## src/rtl/bsg_dramsim3_traffic_gen.sv

```systemverilog
// Single-channel DRAM traffic generator: writes an address-derived pattern, reads it back
// and checks each response by its returned address, so responses may arrive in any order.
module bsg_dramsim3_traffic_gen #(
   parameter int unsigned channel_addr_width_p = 29,
   parameter int unsigned data_width_p         = 256,
   parameter int unsigned num_reqs_p           = 64,
   parameter int unsigned base_addr_p          = 0,
   parameter int unsigned stride_p             = data_width_p / 8,
   parameter int unsigned max_outstanding_p    = 8,
   parameter logic [31:0] seed_p               = 32'h5a5a0000,
   localparam int unsigned CntW = $clog2(num_reqs_p + 1),
   localparam int unsigned OstW = $clog2(max_outstanding_p + 1)
) (
   input  logic                            clk_i,
   input  logic                            reset_n_i,
   input  logic                            start_i,
   output logic                            v_o,
   output logic                            write_not_read_o,
   output logic [channel_addr_width_p-1:0] ch_addr_o,
   input  logic                            yumi_i,
   output logic                            data_v_o,
   output logic [data_width_p-1:0]         data_o,
   output logic [data_width_p/8-1:0]       mask_o,
   input  logic                            data_yumi_i,
   input  logic                            data_v_i,
   input  logic [data_width_p-1:0]         data_i,
   input  logic [channel_addr_width_p-1:0] read_done_ch_addr_i,
   output logic                            done_o,
   output logic                            error_o,
   output logic [15:0]                     error_count_o,
   output logic [CntW-1:0]                 write_count_o,
   output logic [CntW-1:0]                 read_count_o
);

   localparam int unsigned AW = channel_addr_width_p;
   localparam int unsigned DW = data_width_p;
   localparam logic [CntW-1:0] LastIdx  = CntW'(num_reqs_p - 1);
   localparam logic [CntW-1:0] NumReqs  = CntW'(num_reqs_p);
   localparam logic [OstW-1:0] MaxOst   = OstW'(max_outstanding_p);
   localparam logic [AW-1:0]   BaseAddr = AW'(base_addr_p);
   localparam logic [AW-1:0]   Stride   = AW'(stride_p);

   typedef enum logic [2:0] {StIdle, StWrite, StRead, StDrain, StDone} state_e;

   state_e          state_q;
   logic [CntW-1:0] idx_q, wcnt_q, rcnt_q;
   logic [OstW-1:0] ost_q;
   logic [15:0]     ecnt_q;
   logic            err_q, done_q, v_q, wnr_q, dv_q;
   logic [AW-1:0]   addr_q;
   logic [DW-1:0]   data_q;

   function automatic logic [DW-1:0] pattern(input logic [AW-1:0] a);
      logic [DW-1:0] p;
      logic [31:0]   a32;
      p   = '0;
      a32 = 32'(a);
      for (int k = 0; k < int'(DW / 32); k++) p[k*32 +: 32] = a32 ^ (seed_p + 32'(k));
      return p;
   endfunction

   logic            accept, issue, resp, resp_ok;
   logic [2:0]      n_err;
   logic [16:0]     ecnt_sum;
   logic [15:0]     ecnt_d;
   logic [CntW-1:0] rcnt_inc;
   logic [OstW-1:0] ost_next;
   logic [AW-1:0]   addr_nxt;

   // Responses are only meaningful once a run has started; stale ones in idle are dropped.
   always_comb begin
      accept   = v_q & yumi_i;
      issue    = accept & (state_q == StRead);
      resp     = data_v_i & (state_q != StIdle);
      resp_ok  = resp & (ost_q != '0);
      n_err    = 3'(yumi_i & ~v_q)
               + 3'((state_q == StWrite) & data_yumi_i & ~yumi_i)
               + 3'(resp & (data_i != pattern(read_done_ch_addr_i)))
               + 3'(resp & (ost_q == '0));
      ecnt_sum = {1'b0, ecnt_q} + 17'(n_err);
      ecnt_d   = ecnt_sum[16] ? 16'hffff : ecnt_sum[15:0];
      rcnt_inc = rcnt_q + CntW'(resp);
      ost_next = ost_q + OstW'(issue) - OstW'(resp_ok);
      addr_nxt = addr_q + Stride;
   end

   always_ff @(posedge clk_i or negedge reset_n_i) begin
      if (!reset_n_i) begin
         state_q <= StIdle;
         idx_q   <= '0;
         wcnt_q  <= '0;
         rcnt_q  <= '0;
         ost_q   <= '0;
         ecnt_q  <= '0;
         err_q   <= 1'b0;
         done_q  <= 1'b0;
         v_q     <= 1'b0;
         wnr_q   <= 1'b0;
         dv_q    <= 1'b0;
         addr_q  <= '0;
         data_q  <= '0;
      end else begin
         ecnt_q <= ecnt_d;
         err_q  <= err_q | (n_err != '0);
         rcnt_q <= rcnt_inc;
         ost_q  <= ost_next;
         unique case (state_q)
            StIdle, StDone: begin
               if (start_i) begin
                  state_q <= StWrite;
                  idx_q   <= '0;
                  wcnt_q  <= '0;
                  rcnt_q  <= '0;
                  ost_q   <= '0;
                  ecnt_q  <= '0;
                  err_q   <= 1'b0;
                  done_q  <= 1'b0;
                  v_q     <= 1'b1;
                  wnr_q   <= 1'b1;
                  dv_q    <= 1'b1;
                  addr_q  <= BaseAddr;
                  data_q  <= pattern(BaseAddr);
               end
            end
            StWrite: begin
               if (accept) begin
                  wcnt_q <= wcnt_q + 1'b1;
                  if (idx_q == LastIdx) begin
                     state_q <= StRead;
                     idx_q   <= '0;
                     addr_q  <= BaseAddr;
                     wnr_q   <= 1'b0;
                     dv_q    <= 1'b0;
                     v_q     <= (ost_next < MaxOst);
                  end else begin
                     idx_q  <= idx_q + 1'b1;
                     addr_q <= addr_nxt;
                     data_q <= pattern(addr_nxt);
                  end
               end
            end
            StRead: begin
               if (accept && idx_q == LastIdx) begin
                  state_q <= StDrain;
                  v_q     <= 1'b0;
               end else begin
                  if (accept) begin
                     idx_q  <= idx_q + 1'b1;
                     addr_q <= addr_nxt;
                  end
                  v_q <= (ost_next < MaxOst);
               end
            end
            StDrain: begin
               if (rcnt_inc >= NumReqs) begin
                  state_q <= StDone;
                  done_q  <= 1'b1;
               end
            end
            default: state_q <= StIdle;
         endcase
      end
   end

   assign v_o              = v_q;
   assign write_not_read_o = wnr_q;
   assign ch_addr_o        = addr_q;
   assign data_v_o         = dv_q;
   assign data_o           = data_q;
   assign mask_o           = '1;
   assign done_o           = done_q;
   assign error_o          = err_q;
   assign error_count_o    = ecnt_q;
   assign write_count_o    = wcnt_q;
   assign read_count_o     = rcnt_q;

endmodule

```

## config.mk

```make
export PLATFORM = asap7
export DESIGN_NAME = bsg_dramsim3_traffic_gen
export DESIGN_NICKNAME = d
export VERILOG_FILES = /design/src/rtl/bsg_dramsim3_traffic_gen.sv
export SDC_FILE = /design/constraint.sdc
export NUM_CORES = 1
export LEC_CHECK = 0
export BUFFER_PORTS_ARGS = -buffer_cell BUFx2_ASAP7_75t_R
export CAP_MARGIN = 40
export CELL_PAD_IN_SITES_DETAIL_PLACEMENT = 0
export CELL_PAD_IN_SITES_GLOBAL_PLACEMENT = 1
export CORE_MARGIN = 1.5
export CORE_UTILIZATION = 34
export CORNER = BC
export DETAILED_ROUTE_END_ITERATION = 12
export GPL_TIMING_DRIVEN = 0
export PLACE_DENSITY = 0.94
export SLEW_MARGIN = 5
export SYNTH_ARGS = -nofsm -noshare
export SYNTH_HDL_FRONTEND = slang
export SYNTH_SLANG_ARGS = --single-unit
```

## constraint.sdc

```tcl
# times in ps, capacitances in fF
create_clock -name clk_i -period 705 [get_ports clk_i]
set_input_delay 35.25 -clock clk_i [delete_from_list [all_inputs] [get_ports clk_i]]
set_output_delay 35.25 -clock clk_i [all_outputs]
set_load 5 [all_outputs]
```

* After elaboration in Yosys (flattened, before gate mapping)
Cells that the tools add are included.
** Storage, ports and cells
- Register bits after elaboration :: 333
- Bits of input ports :: 291
- Output and inout bits :: 352
- Word-level logic and storage cells :: 127
** Operators by class
- Add/subtract/negate cells :: 10
- Order comparisons :: 2
- Equal/unequal tests :: 14
- Multiplexer cells :: 44
- Bitwise gates (word level) :: 28
- Reductions and logical operators :: 17
** Operators with widths (count)
- 256-bit 2-to-1 mux :: 3
- 256-bit one-hot mux with 2 select lines :: 1
- 256-bit by 255-bit inequality test with 1-bit output :: 1
- 29-bit 2-to-1 mux :: 5
- 29-bit one-hot mux with 3 select lines :: 1
- 9-bit NOT with 10-bit output :: 6
- 7-bit 2-to-1 mux :: 8
- 8-bit NOT with 9-bit output :: 6
- 16-bit 2-to-1 mux :: 3
- 29-bit by 6-bit adder with 29-bit output (second input constant) :: 1
- 10-bit NOT with 11-bit output :: 2
- 7-bit one-hot mux with 3 select lines :: 1
- 16-bit by 3-bit adder with 17-bit output :: 1
- 7-bit NOT with 8-bit output :: 2
- 3-bit 2-to-1 mux :: 5
- 7-bit by 1-bit adder with 7-bit output (second input constant) :: 2
- 7-bit one-hot mux with 2 select lines :: 1
- 2-bit inequality test (second input constant) :: 6
- 3-bit one-hot mux with 4 select lines :: 1
- 4-bit AND reduction :: 3
- 1-bit 2-to-1 mux :: 10
- 5-bit AND reduction :: 2
- 3-bit nonzero test :: 3
- 4-bit 2-to-1 mux :: 2
- 25 further kinds :: 39

* Depth between registers and ports, before layout
Gate-level depths: netlist of run 1.
- Depth after elaboration :: 10
- Gate-level depth with buffers :: 19
- Depth with buffers taken out :: 17

* Least setup slack after synthesis of run 1
OpenSTA, ideal clock, no wires.
- Path type :: input to register
- From :: input port read_done_ch_addr_i[2]
- To :: register ecnt_q[11], in the netlist error_count_o[11]
- Setup time :: 14.7 ps
- Arrival time :: 530.1 ps
- Data required time :: 690.3 ps
- Setup slack :: 160.3 ps
- Stages :: 19
- Buffers on the path :: 2
- Path through :: BUFx2 XOR2x2 AND4x1 AND5x1 AND4x1 AND5x1 AND4x1 AOI21x1 FAx1 NOR2x1 FAx1 OR5x1 OR4x1 OR3x1 OR2x2 OR3x1 NOR3x1 BUFx3 OA21x2
** Between the ends
- Cells in the longest elaborated chain, start to end :: 9
- Elaborated cells between the ends (all ways) :: 12
- Those cells by class :: add/sub: 3; eq/ne: 1; mux: 3; bitwise: 5
** RTL lines
- start, declared :: RTL line 27 : input logic [channel_addr_width_p-1:0] read_done_ch_addr_i,
- 8-bit NOT with 9-bit output (no line) (tied with other cells)
- 256-bit by 255-bit inequality test with 1-bit output (*) :: RTL line 78 : + 3'(resp & (data_i != pattern(read_done_ch_addr_i)))
- 1-bit bitwise AND (*) :: RTL line 78
- 3-bit by 1-bit adder with 3-bit output (*) :: RTL line 78
- 3-bit by 1-bit adder with 3-bit output (*) :: RTL line 79 : + 3'(resp & (ost_q == '0));
- 16-bit by 3-bit adder with 17-bit output (*) :: RTL line 80 : ecnt_sum = {1'b0, ecnt_q} + 17'(n_err);
- 16-bit 2-to-1 mux (*) :: RTL line 81 : ecnt_d = ecnt_sum[16] ? 16'hffff : ecnt_sum[15:0];
- 16-bit 2-to-1 mux :: RTL line 109 : if (start_i) begin
- 16-bit 2-to-1 mux (*) :: RTL line 107 : unique case (state_q)
- end signal, assigned :: RTL line 103 : ecnt_q <= ecnt_d;
- end, declared :: RTL line 48 : logic [15:0] ecnt_q;
Mark *: on every way between the ends. The rest lies on a longest branch, timed or not.
A chain may end at the register's enable or synchronous reset.

* Worst setup path after layout of run 1
- From :: input port read_done_ch_addr_i[17]
- To :: register ecnt_q[9], in the netlist error_count_o[9]
** Between the ends
- Cells in the longest elaborated chain, start to end :: 9
- Elaborated cells between the ends (all ways) :: 16
- Those cells by class :: add/sub: 3; eq/ne: 1; mux: 3; bitwise: 9
** RTL lines (RTL line)
- 7-bit NOT with 8-bit output (no line) (tied with other cells)
- 256-bit by 255-bit inequality test with 1-bit output (*) :: 78
- 1-bit bitwise AND (*) :: 78
- 3-bit by 1-bit adder with 3-bit output (*) :: 78
- 3-bit by 1-bit adder with 3-bit output (*) :: 79
- 16-bit by 3-bit adder with 17-bit output (*) :: 80
- 16-bit 2-to-1 mux (*) :: 81
- 16-bit 2-to-1 mux :: 109
- 16-bit 2-to-1 mux (*) :: 107
Marks and branches as above.

==> key figures, run 1 <==
Clock network
  – CTS tree: built
  – Clk buf depth: 2
  – Root Buffer Master: BUFx4
  – H-tree levels: 3
  – Postcts setup bufs: 0
  – # resized after CTS: 0
  – Worst-path clk slew: approximately 27 ps
  – Skew-Pair Late Insertion Delay: 53 ps
  – Clock sinks: 99
  – CTS Buf Count: 9

Worst setup path
  – Worst EP required: 744 ps
  – Crit. End Element: flop
  – Crit start category: primary input
  – Worst-path maximum fanout: 10
  – CP Cell Sequence: BUFx2, XOR2x2, AND4x1, AND4x1, AND4x1, AND4x1, AND5x1, AOI21x1, FAx1, NOR2x1, FAx1, OR5x1, OR4x1, OR3x1, OR2x2, OR3x1, NOR3x1, BUFx3, OA21x2
  – CP peak stage delay: 59 ps
  – CP arrival: 587 ps
  – Worst setup path class: primary input to flop
  – Most used cell, CP: AND4x1
  – Crit-path slowest cell: FAx1

Synthesis
  – Synthesized area: 143 µm²
  – Most common cell in the netlist: BUFx2
  – Dominant cells by area after synthesis: DFFASRHQNx1 26%, BUFx2 16%, XNOR2x2 14%, INVx1 4.8%, XOR2x2 4.7%
  – Post-synth top area share: a little over a quarter
  – Leading area contributor after synthesis: DFFASRHQNx1
  – Register area share after synthesis: between 20% and 30%
  – Async SR Flop Fraction: 100%
  – Synth Warn #: 1
  – Synth Instances: 1213
  – Mean Syn Cell Area: 0.118 µm²
  – Top post-synthesis cells by count: 317 x BUFx2, 157 x INVx1, 128 x XNOR2x2, 99 x DFFASRHQNx1, 50 x AO21x1
  – #FFs+latches synth: 99
  – Distinct cells, synth: 41
  – Main synth FF type: DFFASRHQNx1

Final layout
  – Nets: 2233
  – Post-Layout Cell Count: ~2100
  – # diodes: 0
  – Layout Utilization: 47.9%
  – Share of layout cells above drive strength 1: 59.4%
  – Fill count: about 2100
  – Synthesis-to-finish area growth: 38.6%

Place
  – Dpl hpwl: 4650 µm
  – Buffers on Ports: approximately 560
  – Routability Congestion: 0.654
  – Placed cells: between 2000 and 2500

Floorplan
  – Die ar.: between 500 and 600 µm²
  – FP Rows: 75
  – Core box area: 414 µm²
  – Horiz. Die Dim: 23.5 µm
  – Io pins: 643
  – Die height: between 20 and 25 µm
  – Initial core utilization: between 30% and 40%

STA
  – Worst-margin pin slew: around 120 ps
  – Worst clock skew: ~5.9 ps
  – Fin crit period: 548 ps
  – RSZ-0062 raised after global routing: no
  – Final period util: 77.7%
  – # setup viols final: 0
  – Hold Worst Slack: 3.23 ps
  – Hold Fails Final Rpt: 0
  – Setup_tns: 0 ps
  – Max Fclk: 1830 MHz
  – Final Max Slew Viols: 0
  – Rel. slew slack: 61.7%

Pwr
  – Switching power: around 0.46 mW
  – Logic pwr share: 65.1%
  – Power Dens Cells: 4970 nW/µm²
  – Sw Share: 47.0%
  – Sequential Power Share: 21.5%
  – Pleak: 132 nW
  – Peak supply drop: about 3.3 mV
  – Clk pwr share: 13.4%
  – Internal power: 0.523 mW

GRT
  – GR Util M2: 19.1%
  – Largest net degree at the start of global routing: 41
  – Grt M4 use: 8.30%
  – Grt ovf: 0
  – Total GRT Usage: a little over a tenth
  – First-pass GRT wire length: 7540 µm
  – GRT M3 Usage: 21.2%
  – Vias in the first global route: 12664
  – Busiest grt layer: M3

Run status
  – Status: completed

Routing
  – Post-DR vias/cell: 6.50
  – Drt wl/cell: roughly 2.5 µm
  – Routed Antenna Nets: 0
  – Drt first pass iters: 4
  – Drt first-iter violations: 236
  – Total number of vias: 13617
  – WL final: 5210 µm
  – Drt drc: 0

Hold path
  – Path type of the worst min-delay path: primary input to async pin

Flow run
  – Max cap viols: 0
-- registers in the layout, summed over array words and instances, names as in the netlist --
signal / flops
v_o: 1
idx_q: 7
ch_addr_o: 24
ost_q: 4
done_o: 1
write_count_o: 7
error_count_o: 16
data_v_o: 1
error_o: 1
data_o: 27
read_count_o: 7
state_q: 3
-- what timing repair did --
| action | CTS | global route |
|---|---|---|
| endpoints found under the setup margin | 0 | 0 |
| endpoints found under the hold margin | 22 | 0 |
| hold buffers | 1 | 0 |
-- layer usage --
layer,vias to the layer above,wire length [µm]
M6,2,0
M1,5059,-
M7,-,2
M4,299,935
M5,4,395
M3,1315,2330
M2,6938,1550
-- final cells by class --
class	instances	area (µm²)	share of cell area, %
repair buffers	566	41.8	21.0
inverters	157	6.87	3.46
flip-flops and latches	99	37.5	18.9
clock buffers	9	0.919	0.463
multi-input cells	634	75.2	37.9
well taps	150	4.37	2.20
tie cells	152	6.65	3.35
plain buffers	321	23.6	11.9
clock inverters	7	1.66	0.837
-- through the flow --
stage / power [mW] / setup WS (ps) / area (µm²)
after floorplan: 0.715 / 160 / 150
after global routing: 1.02 / 134 / 199
after detailed placement: 0.858 / 98.4 / 196
after global placement: 0.848 / 104 / 195
after CTS: 0.987 / 153 / 199
final: 0.988 / 157 / 199
-- final timing paths --
path,start,cells after the start,to,slack (ps)
worst max-delay path,read_done_ch_addr_i[17],19,error_count_o[9]$_DFF_PN0_,157
worst min-delay path,reset_n_i,2,data_o[234]$_DFFE_PN0P_,3
worst max register to register,state_q[0]$_DFFE_PN0P_,16,error_count_o[9]$_DFF_PN0_,185
worst min register to register,data_o[226]$_DFFE_PN0P_,1,data_o[226]$_DFFE_PN0P_,38
max in group asynchronous,reset_n_i,3,ost_q[2]$_DFF_PN0_,630
min in group clk_i,data_v_i,5,read_count_o[1]$_DFF_PN0_,24
-- kinds of logic (layout without fill, tap and decap cells) --
family / after synthesis / after routing / synth area share (%)
fa+ha+maj: 3 / 3 / 0.376
buf+inv: 478 / 1060 / 21.2
simple gates: 269 / 269 / 17.7
flops: 99 / 99 / 26.2
xor+xnor: 171 / 171 / 19.1
other cells: 2 / 152 / 0.0610
compound gates: 191 / 191 / 15.3
-- cell usage in the layout (no fill, tap or decap), drive strengths merged --
| cell type | n |
|---|---|
| MAJ | 1 |
| XNOR2 | 129 |
| AND5 | 20 |
| AND3 | 39 |
| OA21 | 28 |
| AOI221 | 1 |
| INV | 160 |
| TIELO | 21 |
| OR2 | 18 |
| OR4 | 22 |
| AOI22 | 7 |
| OAI21 | 18 |
| NAND2 | 32 |
| AO221 | 5 |
| OA222 | 3 |
| OR3 | 35 |
| AOI21 | 7 |
| TIEHI | 131 |
| AND4 | 40 |
| OAI22 | 8 |
| AO32 | 29 |
| OA211 | 7 |
| OR5 | 7 |
| AO22 | 17 |
| NOR3 | 1 |
| FA | 2 |
| AOI211 | 3 |
| NOR2 | 39 |
| AND2 | 15 |
| NAND3 | 1 |
| DFFASRHQN | 99 |
| BUF | 896 |
| AO21 | 51 |
| CKINVDC | 4 |
| XOR2 | 42 |
| OA22 | 7 |
-- worst max-delay path, delay by kind of cell --
family	cells	cell delay (ps)
XOR/XNOR	1	32
AO/OA/AOI/OAI	2	32
adder cells (fa/ha/maj)	2	90
buffers and inverters	2	49
AND/OR/NAND/NOR	12	340
-- power groups by stage --
stage	logic, mW	registers [mW]	clock network [mW]
floorplan	0.502	0.213	0
global placement	0.632	0.216	0
detailed placement	0.642	0.217	0
CTS	0.642	0.212	0.133
global route	0.668	0.214	0.139
finish	0.643	0.213	0.132
(Power assumes the default switching activity.)
==> inputs of run 2 (changes only) <==
Settings changed: ABC_AREA set to 1, CORE_UTILIZATION 34 to 35, PLACE_DENSITY 0.94 to 0.93.
Clock period 705 ps to 551 ps, I/O delays scaled along.
==> key figures, run 2 <==
Worst setup path
  – Reg2Reg Launch Point: state_q[0]$_DFFE_PN0P_
  – Reg2Reg Setup Slack: 99 ps
  – CP arrival: 491 ps
  – Crit start category: flop
  – Crit. End Element: flop
  – Worst setup path class: flop to flop
  – Worst EP required: slightly below 600 ps
  – Worst R2R Path Depth: 19
  – Worst-path maximum fanout: 7
  – RR Endpoint: error_count_o[14]$_DFF_PN0_

Clock network
  – Worst-path clk slew: 24 ps
  – CTS Buf Count: 9
  – Postcts setup bufs: 0
  – Skew-Pair Late Insertion Delay: 53 ps
  – Clk buf depth: 2
  – Root Buffer Master: BUFx4
  – CTS tree: built
  – H-tree levels: 3
  – Clock sinks: 99

Final layout
  – Synthesis-to-finish area growth: 35.1%
  – Most common library cell in the layout ignoring fill and taps: BUFx2
  – Share of layout cells above drive strength 1: 60.5%
  – Area of the multi-input gates: slightly below 90 µm²
  – Max reg flops: 27
  – Commonest non-fill, non-tap cells in the layout: 868 x BUFx2, 196 x XOR2x2, 134 x INVx1
  – Register area: around 38 µm²
  – Layout Utilization: 48.0%
  – Fill count: 2120
  – Nets: around 2300
  – # diodes: 0

Place
  – Routability Congestion: 0.613
  – Dpl hpwl: approximately 4300 µm
  – Buffers on Ports: between 500 and 600

Pwr
  – Pleak: 144 nW
  – Peak supply drop: roughly 4.9 mV
  – Power Dens Cells: 6820 nW/µm²

Floorplan
  – Die height: 24.1 µm
  – Io pins: 643
  – Horiz. Die Dim: 24.1 µm
  – Core box area: 438 µm²
  – Die ar.: 580 µm²
  – Initial core utilization: 35.5%
  – FP Rows: 77

GRT
  – Grt ovf: 0
  – First-pass GRT wire length: 6920 µm
  – Largest net degree at the start of global routing: 42
  – Total GRT Usage: 9.36%
  – Vias in the first global route: 11904

STA
  – Worst-margin pin slew: approximately 120 ps
  – Worst clock skew: 5.64 ps
  – Setup_tns: 0 ps
  – RSZ-0062 raised after global routing: no
  – # setup viols final: 0
  – Rel. slew slack: 61.4%
  – Max Fclk: 2210 MHz
  – Final Max Slew Viols: 0
  – Final period util: 82.1%
  – Hold Fails Final Rpt: 0
  – Fin crit period: 452 ps

Synthesis
  – Distinct cells, synth: 35
  – Most common cell in the netlist: BUFx2
  – Synth Warn #: 1
  – Post-synth top area share: 24.1%
  – Top post-synthesis cells by count: 305 x BUFx2, 196 x XOR2x2, 134 x INVx1, 119 x NOR2x1, 99 x DFFASRHQNx1
  – #FFs+latches synth: 99
  – Synth Instances: 1266
  – Register area share after synthesis: between 20% and 30%
  – Mean Syn Cell Area: 0.123 µm²
  – Main synth FF type: DFFASRHQNx1
  – Synthesized area: 156 µm²
  – Dominant cells by area after synthesis: DFFASRHQNx1 24%, XOR2x2 20%, BUFx2 14%, XNOR2x2 7.1%, NOR2x1 6.7%
  – Async SR Flop Fraction: between 90% and 100%
  – Leading area contributor after synthesis: DFFASRHQNx1

Routing
  – Drt first pass iters: 4
  – WL final: 4710 µm
  – Drt drc: 0
  – Drt first-iter violations: 112
  – Drt wl/cell: 2.19 µm
  – Total number of vias: 12696
  – Post-DR vias/cell: 5.90
  – Routed Antenna Nets: 0

Flow run
  – Max cap viols: 0

Hold path
  – Path type of the worst min-delay path: primary input to async pin

Run status
  – Status: completed
run 2: changes by cell type after synthesis, moves of 23 or more:
| cell | before | now |
|---|---|---|
| XOR2x2 | 42 | 196 |
| INVx1 | 157 | 134 |
| NAND2x1 | 32 | 71 |
| NOR2x1 | 39 | 119 |
| AND4x1 | 40 | 14 |
| XNOR2x2 | 128 | 69 |
| AO21x1 | 50 | 19 |
| OR3x1 | 34 | 0 |
| AOI21x1 | 7 | 33 |
run 2: layout make-up:
class	count	share of cell area (%)
Timing Repair Buffer	565	19.8
Clock buffer	10	0.520
Clock inverter	6	0.375
Inverter	137	2.87
Tap cell	154	2.14
Sequential cell	99	17.9
Buffer	310	10.8
Multi-Input combinational cell	718	42.4
Tie cell	152	3.16
run 2: kinds of logic (layout without fill, tap and decap cells):
logic type / Yosys count / after routing / synth area share (%)
xor+xnor: 265 / 265 / 27.3
buf+inv: 447 / 1028 / 18.5
simple gates: 325 / 325 / 20.3
flops: 99 / 99 / 24.1
compound gates: 126 / 126 / 9.46
other cells: 2 / 152 / 0.0562
fa+ha+maj: 2 / 2 / 0.262
run 2: how the worst max path moves through the flow:
stage                                        from                          end  slack, ps  cells after the start
final                      state_q[0]$_DFFE_PN0P_  error_count_o[14]$_DFF_PN0_         99                     19
after global routing       state_q[0]$_DFFE_PN0P_  error_count_o[14]$_DFF_PN0_         84                     19
after CTS                  state_q[0]$_DFFE_PN0P_  error_count_o[14]$_DFF_PN0_        104                     19
after detailed placement  read_done_ch_addr_i[27]  error_count_o[14]$_DFF_PN0_         74                     21
after global placement    read_done_ch_addr_i[27]  error_count_o[14]$_DFF_PN0_         80                     21
after floorplan           read_done_ch_addr_i[19]  error_count_o[14]$_DFF_PN0_        115                     21
run 2: routing by layer:
layer	GRT usage, %	up-vias	routed length [µm]
M3	18.3	982	2110
M6	0	0	0
M5	2.99	0	254
M2	17.4	6465	1510
M1	-	4982	-
M7	0	-	0
M4	7.47	267	836
run 2: power by group:
part | switching, mW | leakage, nW | total (mW) | internal (mW)
registers | 0.0464 | 10.5 | 0.300 | 0.254
clock network | 0.102 | 1.29 | 0.158 | 0.0558
logic | 0.576 | 132 | 0.974 | 0.398
run 2: repair_timing:
item,in CTS,in global routing
resized for setup,0,0
hold endpoints to repair,21,0
hold buffers,3,0
run 2: worst max-delay path: stages (launching register included):
cell	delay (ps)
DFFASRHQNx1	62
INVx2	15
AND3x1	20
BUFx3	19
NAND2x1	12
INVx1	7
AO22x1	23
FAx1	59
NOR2x1	20
FAx1	28
NOR2x1	19
AND2x2	21
NAND2x1	12
NOR2x1	14
NAND2x1	18
NOR2x1	20
AND2x2	28
NAND3x1	16
NOR2x1	11
AOI211x1	11
run 2: per-stage QoR:
step                      instance area, µm²  worst slack (ps)  hold WS, ps  cells  power [mW]
after floorplan                          162               115         10.6   1416        1.09
after global placement                   207              79.8         37.5   2130        1.28
after detailed placement                 208              73.7         37.5   2132        1.29
after CTS                                210               104         2.07   2151        1.44
after global routing                     210              83.7         2.35   2151        1.49
final                                    210              98.6         2.09   2151        1.43
==> inputs of run 3 (changes only) <==
Clock period 551 ps to 450 ps, I/O delays scaled along.
==> key figures, run 3 (synthesized netlist as in run 2, its figures left out) <==
Worst setup path
  – Worst EP required: 489 ps
  – CP bufs+invs: 4
  – Worst setup path class: flop to flop
  – CP peak stage delay: about 62 ps
  – CP arrival: around 480 ps
  – Most used cell, CP: NOR2x1
  – Crit start category: flop
  – Delay-heaviest family, CP: simple AND/OR/NAND/NOR gates
  – Crit. End Element: flop
  – Crit-path slowest cell: DFFASRHQNx1
  – Worst-path maximum fanout: 7
  – Worst setup path startpoint: state_q[0]$_DFFE_PN0P_
  – CP Cell Sequence: INVx2, AND3x1, BUFx3, NAND2x1, INVx1, AO22x1, FAx1, BUFx3, NOR2x1, FAx1, NOR2x1, AND2x2, NAND2x1, NOR2x1, NAND2x1, NOR2x1, AND2x2, NAND3x1, NOR2x1, AOI211x1
  – Reg2Reg Launch Point: state_q[0]$_DFFE_PN0P_

Routing
  – Post-DR vias/cell: 5.91
  – Routed length on M2: 1500 µm
  – M3 wire len: approximately 2100 µm
  – WL final: between 4000 and 5000 µm
  – Drt drc: 0
  – Drt wl/cell: ~2.2 µm
  – Routed Antenna Nets: 0
  – Drt first-iter violations: 108
  – M4 wire length: 853 µm
  – Total number of vias: 12730
  – Drt first pass iters: 4

Final layout
  – Final instance area: 210 µm²
  – Most common library cell in the layout ignoring fill and taps: BUFx2
  – # diodes: 0
  – Synthesis-to-finish area growth: 35.3%
  – Share of layout cells above drive strength 1: between 60% and 70%
  – Commonest non-fill, non-tap cells in the layout: 869 x BUFx2, 196 x XOR2x2, 134 x INVx1
  – Nets: 2288
  – Max reg flops: 27

GRT
  – First-pass GRT wire length: 6920 µm
  – Largest net degree at the start of global routing: 42
  – Vias in the first global route: ~12000
  – Grt ovf: 0
  – Total GRT Usage: a little under a tenth

Floorplan
  – Die height: 24.1 µm
  – Core box area: 438 µm²
  – FP Rows: 77
  – Horiz. Die Dim: 24.1 µm
  – Die ar.: 580 µm²
  – Io pins: 643
  – Initial core utilization: a little over a third

STA
  – Hold Fails Final Rpt: 0
  – Worst clock skew: 5.75 ps
  – Fin crit period: approximately 440 ps
  – Worst-margin pin slew: 124 ps
  – Setup_tns: 0 ps
  – Max Fclk: between 2000 and 2500 MHz
  – Hold Worst Slack: 8.32 ps
  – Final period util: 97.1%
  – Rel. slew slack: roughly three fifths
  – Setup ws final: 12.9 ps
  – Final Max Slew Viols: 0
  – # setup viols final: 0

Clock network
  – Clock sinks: 99
  – Skew-Pair Late Insertion Delay: 53 ps
  – CTS tree: built
  – Worst-path clk slew: 24 ps
  – Root Buffer Master: BUFx4
  – Clk buf depth: 2
  – # resized after CTS: 0
  – H-tree levels: 3
  – CTS Buf Count: 9

Hold path
  – Path type of the worst min-delay path: primary input to async pin

Place
  – Area post-placement: around 210 µm²
  – Buffers on Ports: 560
  – Pre-CTS WS: -22.2 ps
  – Routability Congestion: ~0.61
  – Dpl hpwl: 4260 µm

Run status
  – Status: completed

Flow run
  – Max cap viols: 0

Pwr
  – Peak supply drop: 5.95 mV
  – Pleak: 144 nW
  – Power Dens Cells: approximately 8400 nW/µm²
==> run 3: changes by cell type in the layout (fill, tap and decap cells not counted) <==
| cell | previous run | this run |
|---|---|---|
| BUFx3 | 4 | 6 |
| BUFx2 | 868 | 869 |
==> run 3: worst paths after layout <==
| path | to | slack [ps] | depth (start not counted) |
|---|---|---|---|
| worst max-delay path | error_count_o[14]$_DFF_PN0_ | 13 | 20 |
| worst min-delay path | idx_q[0]$_DFFE_PN0P_ | 8 | 4 |
| worst max register to register | error_count_o[14]$_DFF_PN0_ | 13 | 20 |
| worst min register to register | data_o[222]$_DFFE_PN0P_ | 38 | 1 |
| max in group asynchronous | ch_addr_o[9]$_DFFE_PN0P_ | 405 | 4 |
| min in group clk_i | read_count_o[0]$_DFF_PN0_ | 8 | 4 |
==> run 3: through the flow <==
step	std cells	util, %	power (mW)
2_1_floorplan	1416	-	1.34
3_3_place_gp	2130	47.4	1.56
3_5_place_dp	2132	47.5	1.57
4_1_cts	2152	48.0	1.76
5_1_grt	2154	48.1	1.83
6_report	2154	48.1	1.76
==> run 3: repair_timing <==
action / in CTS / in global routing
setup buffers: 0 / 2
hold buffers: 4 / 0
setup endpoints to repair: 0 / 14
hold endpoints to repair: 21 / 0
==> run 3: area by class of cell <==
cell class              instances  area, µm²
inverters                     137       6.04
fillers                      2119        227
well taps                     154       4.49
clock inverters                 6      0.787
plain buffers                 310       22.7
multi-input cells             718       89.1
repair buffers                568       41.9
tie cells                     152       6.65
flip-flops and latches         99       37.5
clock buffers                  10       1.09
==> run 3: where the power goes <==
part,switching [mW],internal [mW],total (mW)
Combinational,0.707,0.495,1.20
Clock,0.125,0.0683,0.193
Sequential,0.0568,0.311,0.368
Total,0.889,0.874,1.76
==> run 3: per-layer routing <==
layer  vias to the layer above  part of all wire [%]  track usage (%)
M6                           0                     0                0
M1                        4988                     -                -
M7                           -                     0                0
M5                           2                   5.3             2.99
M2                        6488                    32             17.4
M4                         260                    18             7.48
M3                         992                    45             18.3
==> run 3: worst min-delay path: stages <==
cell     delay [ps]
BUFx2            10
BUFx2            12
BUFx2            19
BUFx16f          20
